<file path="src/rtl/fpcsr_unit.sv">
// fpcsr_unit: user floating-point CSRs (fflags/frm/fcsr) with long-op flag scoreboard
// Ports: clk/reset_n (sync, active-low); CSRU* M-stage CSR access, read data, stall, illegal;
// SetFflags* per-lane M-stage flags; LongOp* long-latency issue/complete/flags and ready;
// FRM_REGW/IllegalRMM rounding mode out and reserved-DYN check; SetFSDirtyM/WriteFRMM status hooks.
module fpcsr_unit #(
  parameter int XLEN = 64,
  parameter int NSRC = 2,
  parameter int PENDDEPTH = 4
) (
  input  logic              clk,
  input  logic              reset_n,
  input  logic              InstrValidNotFlushedM,
  input  logic              CSRUReadM,
  input  logic              CSRUWriteM,
  input  logic [11:0]       CSRAdrM,
  input  logic [XLEN-1:0]   CSRWriteValM,
  input  logic [1:0]        STATUS_FS,
  input  logic [5*NSRC-1:0] SetFflagsM,
  input  logic [NSRC-1:0]   SetFflagsValidM,
  input  logic              LongOpIssueM,
  input  logic              LongOpDoneW,
  input  logic [4:0]        LongOpFlagsW,
  input  logic              InstrDynRMM,
  output logic              LongOpReadyM,
  output logic              CSRUStallM,
  output logic [XLEN-1:0]   CSRUReadValM,
  output logic [2:0]        FRM_REGW,
  output logic              IllegalRMM,
  output logic              IllegalCSRUAccessM,
  output logic              SetFSDirtyM,
  output logic              WriteFRMM
);
  localparam int CW = $clog2(PENDDEPTH + 1);
  logic [CW-1:0] count;
  logic [2:0] frm;
  logic [4:0] fflags, set_lanes, set_m, set_w;
  logic fp_en, adr_ff, adr_frm, adr_fcsr, access, pending, issue, done, acc, write_ff;
  logic unused;
  assign unused = ^CSRWriteValM[XLEN-1:8];
  assign fp_en = |STATUS_FS;
  assign adr_ff = CSRAdrM == 12'h001;
  assign adr_frm = CSRAdrM == 12'h002;
  assign adr_fcsr = CSRAdrM == 12'h003;
  assign access = CSRUReadM | CSRUWriteM;
  assign pending = count != '0;
  assign LongOpReadyM = count != CW'(PENDDEPTH);
  assign issue = LongOpIssueM & InstrValidNotFlushedM & LongOpReadyM;
  // a completion with nothing outstanding is spurious and must not underflow or set flags
  assign done = LongOpDoneW & pending;
  // fflags are not final until every long op has reported its flags
  assign CSRUStallM = access & fp_en & (adr_ff | adr_fcsr) & pending;
  assign acc = InstrValidNotFlushedM & ~CSRUStallM;
  assign WriteFRMM = CSRUWriteM & acc & fp_en & (adr_frm | adr_fcsr);
  assign write_ff = CSRUWriteM & acc & fp_en & (adr_ff | adr_fcsr);
  always_comb begin
    set_lanes = '0;
    for (int i = 0; i < NSRC; i++)
      set_lanes = set_lanes | (SetFflagsM[5*i +: 5] & {5{SetFflagsValidM[i]}});
  end
  assign set_m = (InstrValidNotFlushedM & fp_en) ? set_lanes : '0;
  assign set_w = done ? LongOpFlagsW : '0;
  assign SetFSDirtyM = fp_en & (WriteFRMM | write_ff | |set_m | |set_w);
  assign IllegalCSRUAccessM = access & (~fp_en | ~(adr_ff | adr_frm | adr_fcsr));
  assign CSRUReadValM = IllegalCSRUAccessM ? '0 :
                        adr_ff   ? XLEN'(fflags) :
                        adr_frm  ? XLEN'(frm) :
                        adr_fcsr ? XLEN'({frm, fflags}) : '0;
  assign FRM_REGW = frm;
  assign IllegalRMM = InstrDynRMM & (frm >= 3'd5);
  always_ff @(posedge clk) begin
    if (!reset_n) begin
      count <= '0;
      frm <= '0;
      fflags <= '0;
    end else begin
      count <= (issue & ~done) ? count + CW'(1) : (done & ~issue) ? count - CW'(1) : count;
      if (WriteFRMM) frm <= adr_fcsr ? CSRWriteValM[7:5] : CSRWriteValM[2:0];
      fflags <= write_ff ? CSRWriteValM[4:0] : (fflags | set_m | set_w);
    end
  end
endmodule

</file>
<file path="config.mk">
export PLATFORM = asap7
export DESIGN_NAME = fpcsr_unit
export DESIGN_NICKNAME = d
export VERILOG_FILES = /design/src/rtl/fpcsr_unit.sv
export SDC_FILE = /design/constraint.sdc
export NUM_CORES = 1
export LEC_CHECK = 0
export BUFFER_PORTS_ARGS = -buffer_cell BUFx2_ASAP7_75t_R
export CAP_MARGIN = 15
export CELL_PAD_IN_SITES_DETAIL_PLACEMENT = 0
export CELL_PAD_IN_SITES_GLOBAL_PLACEMENT = 1
export CORE_UTILIZATION = 22
export CORNER = BC
export CTS_CLUSTER_SIZE = 16
export DETAILED_ROUTE_END_ITERATION = 10
export GPL_ROUTABILITY_DRIVEN = 0
export PLACE_DENSITY = 0.88
export SLEW_MARGIN = 0
export SYNTH_ARGS = -nofsm -noshare
export SYNTH_HDL_FRONTEND = slang
export SYNTH_SLANG_ARGS = --single-unit
export TNS_END_PERCENT = 10
</file>
<file path="constraint.sdc">
# times in ps, capacitances in fF
create_clock -name clk -period 230 [get_ports clk]
set_input_delay 23 -clock clk [delete_from_list [all_inputs] [get_ports clk]]
set_output_delay 23 -clock clk [all_outputs]
set_load 2 [all_outputs]
</file>
==> results of run 1 <==
-- power by group --
group | leakage [nW] | internal (mW) | switching [mW]
clock network | 0.174 | 0.0231 | 0.0251
registers | 1.87 | 0.104 | 0.0140
logic | 11.5 | 0.138 | 0.122
-- cells by family (layout without fill, tap and decap cells) --
group / Yosys count / after routing / share of synthesized area (%)
buffers and inverters: 69 / 84 / 25.9
and+or+nand+nor: 54 / 54 / 28.5
AOI/OAI and AO/OA: 40 / 40 / 25.0
DFF: 11 / 11 / 17.5
xor gates and xnor gates: 2 / 2 / 1.75
adders and majority gates: 1 / 1 / 1.11
other: 1 / 56 / 0.238
-- state kept, by name, summed over array words and instances (netlist names) --
signal    count
FRM_REGW      3
count         3
fflags        5
-- cell usage after synthesis --
cell	count
BUFx2_ASAP7_75t_R	59
OA211x2_ASAP7_75t_R	14
DFFHQNx1_ASAP7_75t_R	11
OA21x2_ASAP7_75t_R	10
INVx1_ASAP7_75t_R	9
AND2x2_ASAP7_75t_R	8
NOR2x1_ASAP7_75t_R	8
OR2x2_ASAP7_75t_R	8
OR3x1_ASAP7_75t_R	7
AND3x1_ASAP7_75t_R	6
AO22x1_ASAP7_75t_R	5
NAND2x1_ASAP7_75t_R	5
OR4x1_ASAP7_75t_R	4
AO21x1_ASAP7_75t_R	3
AO32x1_ASAP7_75t_R	3
NOR3x1_ASAP7_75t_R	3
AO221x1_ASAP7_75t_R	2
NAND3x1_ASAP7_75t_R	2
OAI21x1_ASAP7_75t_R	2
AND5x1_ASAP7_75t_R	1
FAx1_ASAP7_75t_R	1
INVx2_ASAP7_75t_R	1
OA22x2_ASAP7_75t_R	1
OR3x2_ASAP7_75t_R	1
OR5x1_ASAP7_75t_R	1
TIELOx1_ASAP7_75t_R	1
XNOR2x2_ASAP7_75t_R	1
XOR2x2_ASAP7_75t_R	1
-- per-layer routing --
layer / up-vias / wire length, um / part of all wire (%)
M1: 648 / - / -
M5: 0 / 58 / 11
M7: - / 0 / 0
M6: 0 / 0 / 0
M4: 62 / 80 / 15
M3: 145 / 189 / 37
M2: 764 / 188 / 36
-- critical path, delay by kind of cell, from the launching register on --
kind / cells / cell delay (ps)
AO/OA/AOI/OAI: 2 / 31
buffers and inverters: 2 / 34
flip-flops: 1 / 47
AND/OR/NAND/NOR: 3 / 57
-- final timing paths --
check / from / end / slack [ps] / cells past startpoint
max reg2reg: count[0] / count[2] / 17 / 8
max: count[1] / SetFSDirtyM / 7 / 7
min: CSRWriteValM[3] / fflags[3] / 12 / 2
min reg2reg: fflags[4] / fflags[4] / 67 / 3
-- what timing repair did --
action / 4_1_cts / 5_1_grt
hold buffers: 0 / 0
setup endpoints to repair: 1 / 1
hold endpoints to repair: 0 / 0
setup buffers: 2 / 2
gates resized for setup: 2 / 1
pin swaps: 1 / 2
-- area by class of cell --
type,count,area (um2)
Clock buffer,4,0.292
Fill cell,417,56.8
Inverter,10,0.452
Multi-Input combinational cell,97,10.5
Sequential cell,11,3.24
Tap cell,66,1.92
Tie cell,56,2.45
Timing Repair Buffer,70,5.21
-- through the flow --
stage	total power, mW	cells
global route	0.442	314
floorplan	0.325	233
CTS	0.417	312
finish	0.427	314
detailed placement	0.354	306
global placement	0.351	306
==> parameters.txt, run 1 <==
Parameter                              Value

Outcome
  Result of the run ... completed

Worst setup path
  Critical-path cell list ... NAND3x1 > BUFx3 > AND2x2 > OA21x2 > OR4x1 > OA21x2 > BUFx2
  Classification of the worst setup path ... reg2out
  Crit path max fanout ... 6
  Arrival time of the worst setup path ... between 150 and 200 ps
  Type of element launching the critical path ... register
  Slowest library cell on the worst path ... DFFHQNx1_ASAP7_75t_R
  Critical Path Max Stage Delay ... 47 ps
  Capturing element type of the critical path ... output port
  WP data required ... 207 ps
  Cell with the most instances on the worst path ... OA21x2_ASAP7_75t_R

Timing
  Slew at the pin closest to its max-slew limit ... 41.7 ps
  Worst clock skew on the final layout ... 1.75 ps
  Final setup violation count ... 0
  Max-slew headroom at the worst pin ... 87.0%
  Final setup margin ... roughly 7.4 ps
  Shortest clock period the worst path allows after layout ... 223 ps
  Final-layout worst hold slack ... 11.9 ps
  Highest attainable clock frequency ... 4490 MHz
  Final setup TNS ... 0 ps
  Count of endpoints failing hold in the final timing report ... 0
  Unrepaired setup endpoints after global routing ... no
  Post-route clock period utilization ... 96.8%
  Number of max-slew violations in the final report ... 0

Synth
  Gate count of the mapped netlist ... 178
  Top cells by area in the synthesized netlist ... BUFx2_ASAP7_75t_R, DFFHQNx1_ASAP7_75t_R, OA211x2_ASAP7_75t_R, OA21x2_ASAP7_75t_R, AND2x2_ASAP7_75t_R
  Syn avg cell area ... 0.103 um2
  Area share of the leading cell type in the synthesized netlist ... 23.4%
  Number of synthesized register bits ... 11
  Area of the mapped netlist ... roughly 18 um2
  Synth Warn # ... 1
  Count of different cell masters after synthesis ... 28
  Library cell with the largest summed area after synthesis ... BUFx2_ASAP7_75t_R
  Sequential fraction of the synthesis area ... 17.5%

Cells and area
  Most frequent standard cell in the layout excluding fill and tap cells ... BUFx2_ASAP7_75t_R
  Antenna diode count ... 0
  Fin nets ... 353
  Share of post-route cells with drive strength above 1 ... 49.2%
  Most frequent cells in the layout ... BUFx2_ASAP7_75t_R, TIELOx1_ASAP7_75t_R, OA211x2_ASAP7_75t_R, OA21x2_ASAP7_75t_R
  Area delta synth->final ... 31.2%
  Final core area utilization ... 29.8%
  Final cell area excluding filler cells ... 24.1 um2

Routing
  Avg Vias per Cell ... slightly above 5
  Final wirelength ... 517 um
  Post-route ant nets ... 0
  Residual DRC count ... 0
  Routed WL per cell ... between 1.5 and 2 um
  DRC marker count from the first detailed-route iteration ... 64
  Routed vias ... 1619
  Iteration count of the initial detailed-routing pass ... 3

GRT
  Pin count of the biggest net entering global routing ... 12
  Global-route wire length before repair ... ~740 um
  Overflow left after global routing ... 0
  GRT Total Usage ... 4.73%
  Global-route M3 utilization ... 7.26%
  Vias in the first global route ... 1602
  Grt M4 use ... roughly 3.4%
  Fraction of M2 tracks used by global routing ... 9.96%
  Busiest layer in global routing ... M2

Floorplan
  Starting density of the core ... 22.7%
  Die Span X ... 11.1 um
  Number of rows in the core area ... 33
  Core outline area ... ~81 um2
  Die outline area ... 124 um2
  Die H ... 11.1 um
  Number of ports placed on the die boundary ... 176

Power
  Power per cell area ... 17700 mW/mm2
  Leakage power figure ... 13.5 nW
  Worst IR Drop VDD ... 4.44 mV

Clock tree
  Clock insertion delay at the later pin of the skew report ... 30 ps
  Total clock buffers created by CTS ... 3
  Clock-pin slew on the worst setup and hold paths ... 17 ps
  Number of sinks on the clock net ... 11
  CTS root buf ... BUFx2_ASAP7_75t_R
  Max Root-Sink Buffers ... 2
  Clock tree from TritonCTS ... done
  H-Tree Depth ... 1

Placed design
  Placed wire-length estimate ... 461 um
  PortBufs ... 63
  Pre-CTS setup slack ... 15.3 ps
  Area post-placement ... 23.2 um2

Job
  Number of max-cap violations ... 0

Min path
  Worst hold path type ... in2reg
(Power assumes the default switching activity.)
==> inputs of run 2 (changes only) <==
--- a/config.mk
+++ b/config.mk
@@ -9,12 +9,13 @@
 export CAP_MARGIN = 15
 export CELL_PAD_IN_SITES_DETAIL_PLACEMENT = 0
 export CELL_PAD_IN_SITES_GLOBAL_PLACEMENT = 1
-export CORE_UTILIZATION = 22
+export CORE_UTILIZATION = 23
 export CORNER = BC
+export CTS_BUF_LIST = BUFx8_ASAP7_75t_R
 export CTS_CLUSTER_SIZE = 16
 export DETAILED_ROUTE_END_ITERATION = 10
 export GPL_ROUTABILITY_DRIVEN = 0
-export PLACE_DENSITY = 0.88
+export PLACE_DENSITY = 0.92
 export SLEW_MARGIN = 0
 export SYNTH_ARGS = -nofsm -noshare
 export SYNTH_HDL_FRONTEND = slang
==> parameters.txt, run 2 (synthesis gave the netlist of run 1 again) <==
Parameter                              Value

Outcome
  Result of the run ... completed

Worst setup path
  RR Endpoint ... count[2]
  Crit path max fanout ... 6 (unchanged)
  Setup slack, reg-to-reg ... 23 ps (+6 ps)
  WP data required ... 207 ps (about the same)
  Combined buffer and inverter count along the critical path ... 2 (unchanged)
  Arrival time of the worst setup path ... 201 ps (about the same)
  Dominant delay contributor by cell family on the critical path ... simple AND/OR/NAND/NOR gates
  Critical R2R Launch ... count[1]
  Critical Path Max Stage Delay ... 44 ps (-3 ps)
  Cell with the most instances on the worst path ... OA21x2_ASAP7_75t_R
  Classification of the worst setup path ... reg2out
  Worst-case reg-to-reg path depth ... 8 (unchanged)
  Type of element launching the critical path ... register
  Slowest library cell on the worst path ... DFFHQNx1_ASAP7_75t_R
  Critical-path cell list ... NAND3x1 > BUFx3 > AND2x2 > OA21x2 > OR4x1 > OA21x2 > BUFx2
  Capturing element type of the critical path ... output port

Routing
  Avg Vias per Cell ... 5.22 (+1.2%)
  Routed M3 length ... 207 um (+9.5%)
  Detailed-routed wire length on M4 ... 71 um (-11%)
  M2 layer wirelength in the final routing ... 168 um (-11%)
  Post-route ant nets ... 0 (unchanged)
  Final wirelength ... 510 um (-1.4%)
  Residual DRC count ... 0 (unchanged)
  Uppermost layer routed ... M5
  Iteration count of the initial detailed-routing pass ... 4 (+1)
  Routed vias ... 1633 (+0.86%)
  Routed WL per cell ... 1.63 um (-1.0%)
  DRC marker count from the first detailed-route iteration ... 30 (-53%)

GRT
  Pin count of the biggest net entering global routing ... 12 (unchanged)
  Vias in the first global route ... 1710 (+6.7%)
  GRT Total Usage ... 5.11% (+0.37 points)
  Global-route wire length before repair ... 766 um (+3.1%)
  Overflow left after global routing ... 0 (unchanged)

Timing
  Final setup violation count ... 0 (unchanged)
  Unrepaired setup endpoints after global routing ... no
  Final-layout worst hold slack ... 11.5 ps (-0.373 ps)
  Max-slew headroom at the worst pin ... 87.6% (+0.64 points)
  Shortest clock period the worst path allows after layout ... 224 ps (+1.14 ps)
  Final setup margin ... 6.21 ps (-1.14 ps)
  Post-route clock period utilization ... 97.3% (+0.50 points)
  Count of endpoints failing hold in the final timing report ... 0 (unchanged)
  Worst clock skew on the final layout ... 0.996 ps (-0.756 ps)
  Final setup TNS ... 0 ps (unchanged)
  Slew at the pin closest to its max-slew limit ... 39.6 ps (-2.06 ps)
  Number of max-slew violations in the final report ... 0 (unchanged)
  Highest attainable clock frequency ... 4470 MHz (-0.51%)

Floorplan
  Number of rows in the core area ... 32 (-3.0%)
  Die H ... 10.9 um (-1.8%)
  Die Span X ... 10.9 um (-1.8%)
  Core outline area ... 76.5 um2 (-5.3%)
  Starting density of the core ... 24.0% (+1.3 points)
  Die outline area ... 119 um2 (-3.6%)
  Number of ports placed on the die boundary ... 176 (unchanged)

Placed design
  Area post-placement ... 23.2 um2 (-0.25%)
  PortBufs ... 63 (unchanged)
  Placed wire-length estimate ... 454 um (-1.5%)
  Pre-CTS setup slack ... 13.0 ps (-2.27 ps)

Cells and area
  Most frequent cells in the layout ... BUFx2_ASAP7_75t_R, TIELOx1_ASAP7_75t_R, OA211x2_ASAP7_75t_R
  Flip-flop count of the largest register, all copies and words added ... 5 (unchanged)
  Most frequent standard cell in the layout excluding fill and tap cells ... BUFx2_ASAP7_75t_R
  Antenna diode count ... 0 (unchanged)
  Area delta synth->final ... 32.8%
  Fin nets ... 354 (+0.28%)
  Share of post-route cells with drive strength above 1 ... 48.6% (-0.60 points)
  Final cell area excluding filler cells ... 24.4 um2 (+1.2%)
  Final core area utilization ... 31.8% (+2.1 points)
  Register bank with the most flops ... fflags

Clock tree
  Max Root-Sink Buffers ... 2 (unchanged)
  Clock insertion delay at the later pin of the skew report ... 33 ps (+3 ps)
  H-Tree Depth ... 1 (unchanged)
  Cts hold-fix bufs ... 0 (unchanged)
  CTS root buf ... BUFx8_ASAP7_75t_R
  Clock tree from TritonCTS ... done
  Total clock buffers created by CTS ... 3 (unchanged)
  Number of sinks on the clock net ... 11 (unchanged)
  Clock-pin slew on the worst setup and hold paths ... 9 ps (-8 ps)

Power
  Worst IR Drop VDD ... 4.44 mV (about the same)
  Power per cell area ... 19300 mW/mm2 (+9.1%)
  Leakage power figure ... 13.9 nW (+2.5%)

Min path
  Worst min-delay path startpoint ... CSRWriteValM[3]
  Worst hold path type ... in2reg
  Destination of the worst hold path ... fflags[3]
  Hold path cells ... 2 (unchanged)

Job
  Number of max-cap violations ... 0 (unchanged)
run 2: worst register-to-register path, stage by stage, from the launching register on:
cell	delay, ps
DFFHQNx1_ASAP7_75t_R	44
BUFx3_ASAP7_75t_R	17
NAND2x1_ASAP7_75t_R	7
OA211x2_ASAP7_75t_R	28
AND2x2_ASAP7_75t_R	20
FAx1_ASAP7_75t_R	23
AND3x1_ASAP7_75t_R	28
OA21x2_ASAP7_75t_R	18
OA21x2_ASAP7_75t_R	14
run 2: worst max-delay path by stage:
stage	from	slack [ps]	cells past startpoint	to
2_1_floorplan	count[1]	15	7	count[2]
3_5_place_dp	count[2]	13	7	count[2]
6_report	count[1]	6	7	SetFSDirtyM
4_1_cts	count[1]	4	7	SetFSDirtyM
3_3_place_gp	count[2]	15	7	count[2]
5_1_grt	count[1]	1	7	SetFSDirtyM
run 2: area by class of cell:
class | count | area, um2
fill | 411 | 52.2
multi-input combinational | 97 | 10.5
sequential | 11 | 3.22
clock inverter | 1 | 0.0437
clock buffer | 3 | 0.525
tap | 64 | 1.87
tie | 56 | 2.45
inverter | 10 | 0.452
timing repair buffer | 71 | 5.29
run 2: routing by layer:
layer  GRT usage, %  up-vias
M1                -      650
M7                0        -
M3             8.72      145
M5             3.90        0
M6                0        0
M4             4.25       71
M2             8.70      767
run 2: report_power, final:
part / switching (mW) / internal, mW / total, mW
Combinational: 0.125 / 0.143 / 0.268
Clock: 0.0273 / 0.0598 / 0.0872
Sequential: 0.0123 / 0.104 / 0.116
Total: 0.165 / 0.307 / 0.471
run 2: repair_timing:
action	in CTS	in global routing
resized for setup	2	0
setup buffers	2	3
cloned	0	0
pin swaps	1	0
endpoints found under the setup margin	1	1
run 2: per-stage QoR:
step / cells / power (mW)
3_3_place_gp: 304 / 0.352
2_1_floorplan: 233 / 0.325
6_report: 313 / 0.471
4_1_cts: 310 / 0.456
5_1_grt: 313 / 0.487
3_5_place_dp: 304 / 0.354
==> inputs of run 3 (changes only) <==
--- a/config.mk
+++ b/config.mk
@@ -16,7 +16,6 @@
 export DETAILED_ROUTE_END_ITERATION = 10
 export GPL_ROUTABILITY_DRIVEN = 0
 export PLACE_DENSITY = 0.92
-export SLEW_MARGIN = 0
 export SYNTH_ARGS = -nofsm -noshare
 export SYNTH_HDL_FRONTEND = slang
 export SYNTH_SLANG_ARGS = --single-unit
==> constraint.sdc (replaced) <==
# times in ps, capacitances in fF
create_clock -name clk -period 220 [get_ports clk]
set_input_delay 22 -clock clk [delete_from_list [all_inputs] [get_ports clk]]
set_output_delay 22 -clock clk [all_outputs]
set_load 2 [all_outputs]
==> parameters.txt, run 3 (synthesis gave the netlist of run 1 again) <==
Parameter                              Value

Routing
  Residual DRC count ... 0 (unchanged)
  M2 layer wirelength in the final routing ... 174 um (+3.6%)
  Final wirelength ... 507 um (-0.59%)
  Uppermost layer routed ... M5
  Avg Vias per Cell ... 5.29 (+1.3%)
  Detailed-routed wire length on M4 ... 66 um (-7.0%)
  Post-route ant nets ... 0 (unchanged)
  DRC marker count from the first detailed-route iteration ... 27 (-10%)
  Routed WL per cell ... 1.60 um (-1.8%)
  Iteration count of the initial detailed-routing pass ... 4 (unchanged)
  Routed vias ... 1676 (+2.6%)
  Routed M3 length ... 205 um (-0.97%)

Power
  Register share of total power ... 23.5% (-1.1 points)
  Worst IR Drop VDD ... 5.47 mV (+23%)
  Final total power ... 534 uW (+13%)
  Internal power component ... 348 uW (+14%)
  Power per cell area ... 21500 mW/mm2 (+11%)
  Combinational Power Share ... 59.4% (+2.5 points)
  Sw Pwr ... 186 uW (+13%)
  Net switching fraction of the power ... 34.8% (-0.17 points)
  Leakage power figure ... 14.5 nW (+4.6%)
  Fraction of power consumed by the clock network ... 17.1% (-1.4 points)

Clock tree
  Number of sinks on the clock net ... 11 (unchanged)
  Clock insertion delay at the later pin of the skew report ... 33 ps (about the same)
  H-Tree Depth ... 1 (unchanged)
  Cts hold-fix bufs ... 0 (unchanged)
  Total clock buffers created by CTS ... 3 (unchanged)
  CTS root buf ... BUFx8_ASAP7_75t_R
  Max Root-Sink Buffers ... 2 (unchanged)
  Clock tree from TritonCTS ... done
  Clock-pin slew on the worst setup and hold paths ... 9 ps (about the same)

GRT
  Vias in the first global route ... 1801 (+5.3%)
  Overflow left after global routing ... 0 (unchanged)
  Global-route wire length before repair ... 769 um (+0.39%)
  Pin count of the biggest net entering global routing ... 12 (unchanged)
  GRT Total Usage ... 5.02% (-0.088 points)

Cells and area
  Fin nets ... 358 (+1.1%)
  Most frequent standard cell in the layout excluding fill and tap cells ... BUFx2_ASAP7_75t_R
  Most frequent cells in the layout ... BUFx2_ASAP7_75t_R, TIELOx1_ASAP7_75t_R, OA211x2_ASAP7_75t_R, BUFx3_ASAP7_75t_R
  Register bank with the most flops ... fflags
  Final core area utilization ... 32.5% (+0.65 points)
  Share of post-route cells with drive strength above 1 ... 49.8% (+1.2 points)
  Antenna diode count ... 0 (unchanged)
  Area delta synth->final ... 35.5%
  Area of the multi-input gates ... 10.6 um2 (+0.69%)
  Flip-flop and latch area ... 3.22 um2 (unchanged)
  Flip-flop count of the largest register, all copies and words added ... 5 (unchanged)
  Fill cell total of the finished layout ... 394 (-4.1%)

Worst setup path
  Capturing element type of the critical path ... output port
  WP data required ... 198 ps (-9 ps)
  Type of element launching the critical path ... register
  Classification of the worst setup path ... reg2out
  Crit path max fanout ... 4 (-2)
  Arrival time of the worst setup path ... 193 ps (-7 ps)

Timing
  Number of max-slew violations in the final report ... 0 (unchanged)
  Unrepaired setup endpoints after global routing ... no
  Final setup TNS ... 0 ps (unchanged)
  Worst clock skew on the final layout ... 0.908 ps (-0.0876 ps)
  Max-slew headroom at the worst pin ... 87.1% (-0.53 points)
  Count of endpoints failing hold in the final timing report ... 0 (unchanged)
  Post-route clock period utilization ... 97.9%
  Shortest clock period the worst path allows after layout ... 215 ps
  Slew at the pin closest to its max-slew limit ... 41.3 ps (+1.70 ps)
  Highest attainable clock frequency ... around 4600 MHz
  Final setup violation count ... 0 (unchanged)

Placed design
  PortBufs ... 63 (unchanged)
  Placed wire-length estimate ... 457 um (+0.64%)

Floorplan
  Number of ports placed on the die boundary ... 176 (unchanged)
  Die H ... 10.9 um (unchanged)
  Core outline area ... 76.5 um2 (unchanged)
  Number of rows in the core area ... 32 (unchanged)
  Starting density of the core ... 24.0% (unchanged)
  Die outline area ... 119 um2 (unchanged)
  Die Span X ... 10.9 um (unchanged)

Job
  Number of max-cap violations ... 0 (unchanged)

Outcome
  Result of the run ... completed

Min path
  Worst hold path type ... in2reg
-- run 3: cell types whose count changed in the layout (fill, tap and decap cells not counted), sizes merged --
cell,previous run,this run
BUF,74,78
-- run 3: timing repair --
action                                 in CTS  in global routing
pin swaps                                   1                  4
resized for setup                           3                  3
endpoints found under the hold margin       0                  0
setup endpoints to repair                   1                  1
setup buffers                               4                  2
cloned                                      0                  0
-- run 3: worst max-delay path: stages, from the launching register on --
cell and delay [ps]:
DFFHQNx1_ASAP7_75t_R 47, NAND3x2_ASAP7_75t_R 15, BUFx6f_ASAP7_75t_R 17, AND2x4_ASAP7_75t_R 13, OA21x2_ASAP7_75t_R 12, OR4x1_ASAP7_75t_R 25
OA21x2_ASAP7_75t_R 17, BUFx3_ASAP7_75t_R 14
-- run 3: cell type report --
type | count | share of cell area [%]
sequential | 11 | 13.0
clock buffer | 3 | 2.11
tie | 56 | 9.85
timing repair buffer | 75 | 23.0
multi-input combinational | 97 | 42.6
inverter | 10 | 1.82
clock inverter | 1 | 0.176
tap | 64 | 7.51
-- run 3: path summary, 6_finish.rpt --
check / start / endpoint / slack, ps / cells past startpoint
worst max register to register: count[0] / count[2] / 8 / 8
worst min-delay path: CSRWriteValM[3] / fflags[3] / 11 / 2
worst max-delay path: count[0] / SetFSDirtyM / 5 / 7
worst min register to register: fflags[4] / fflags[4] / 67 / 3
-- run 3: metrics by stage --
step / instances / setup WS, ps / hold slack, ps / instance area (um2)
final: 317 / 4.53 / 10.7 / 24.9
after global routing: 317 / 0.313 / 10.8 / 24.9
after CTS: 315 / 1.06 / 10.4 / 24.6
after detailed placement: 307 / 13.0 / 45.4 / 23.4
after global placement: 307 / 13.0 / 44.7 / 23.4
after floorplan: 233 / 5.07 / 33.1 / 20.7
-- run 3: power by group through the flow --
stage	Clock (mW)	Sequential, mW	Combinational, mW
after floorplan	0	0.131	0.209
after global placement	0	0.127	0.256
after detailed placement	0	0.127	0.258
after CTS	0.0919	0.125	0.298
after global routing	0.0948	0.126	0.329
final	0.0913	0.125	0.317
-- run 3: layer usage --
layer | GRT usage [%] | vias up
M1 | - | 657
M2 | 9.05 | 801
M3 | 8.84 | 151
M4 | 3.36 | 67
M5 | 3.73 | 0
M6 | 0 | 0
M7 | 0 | -
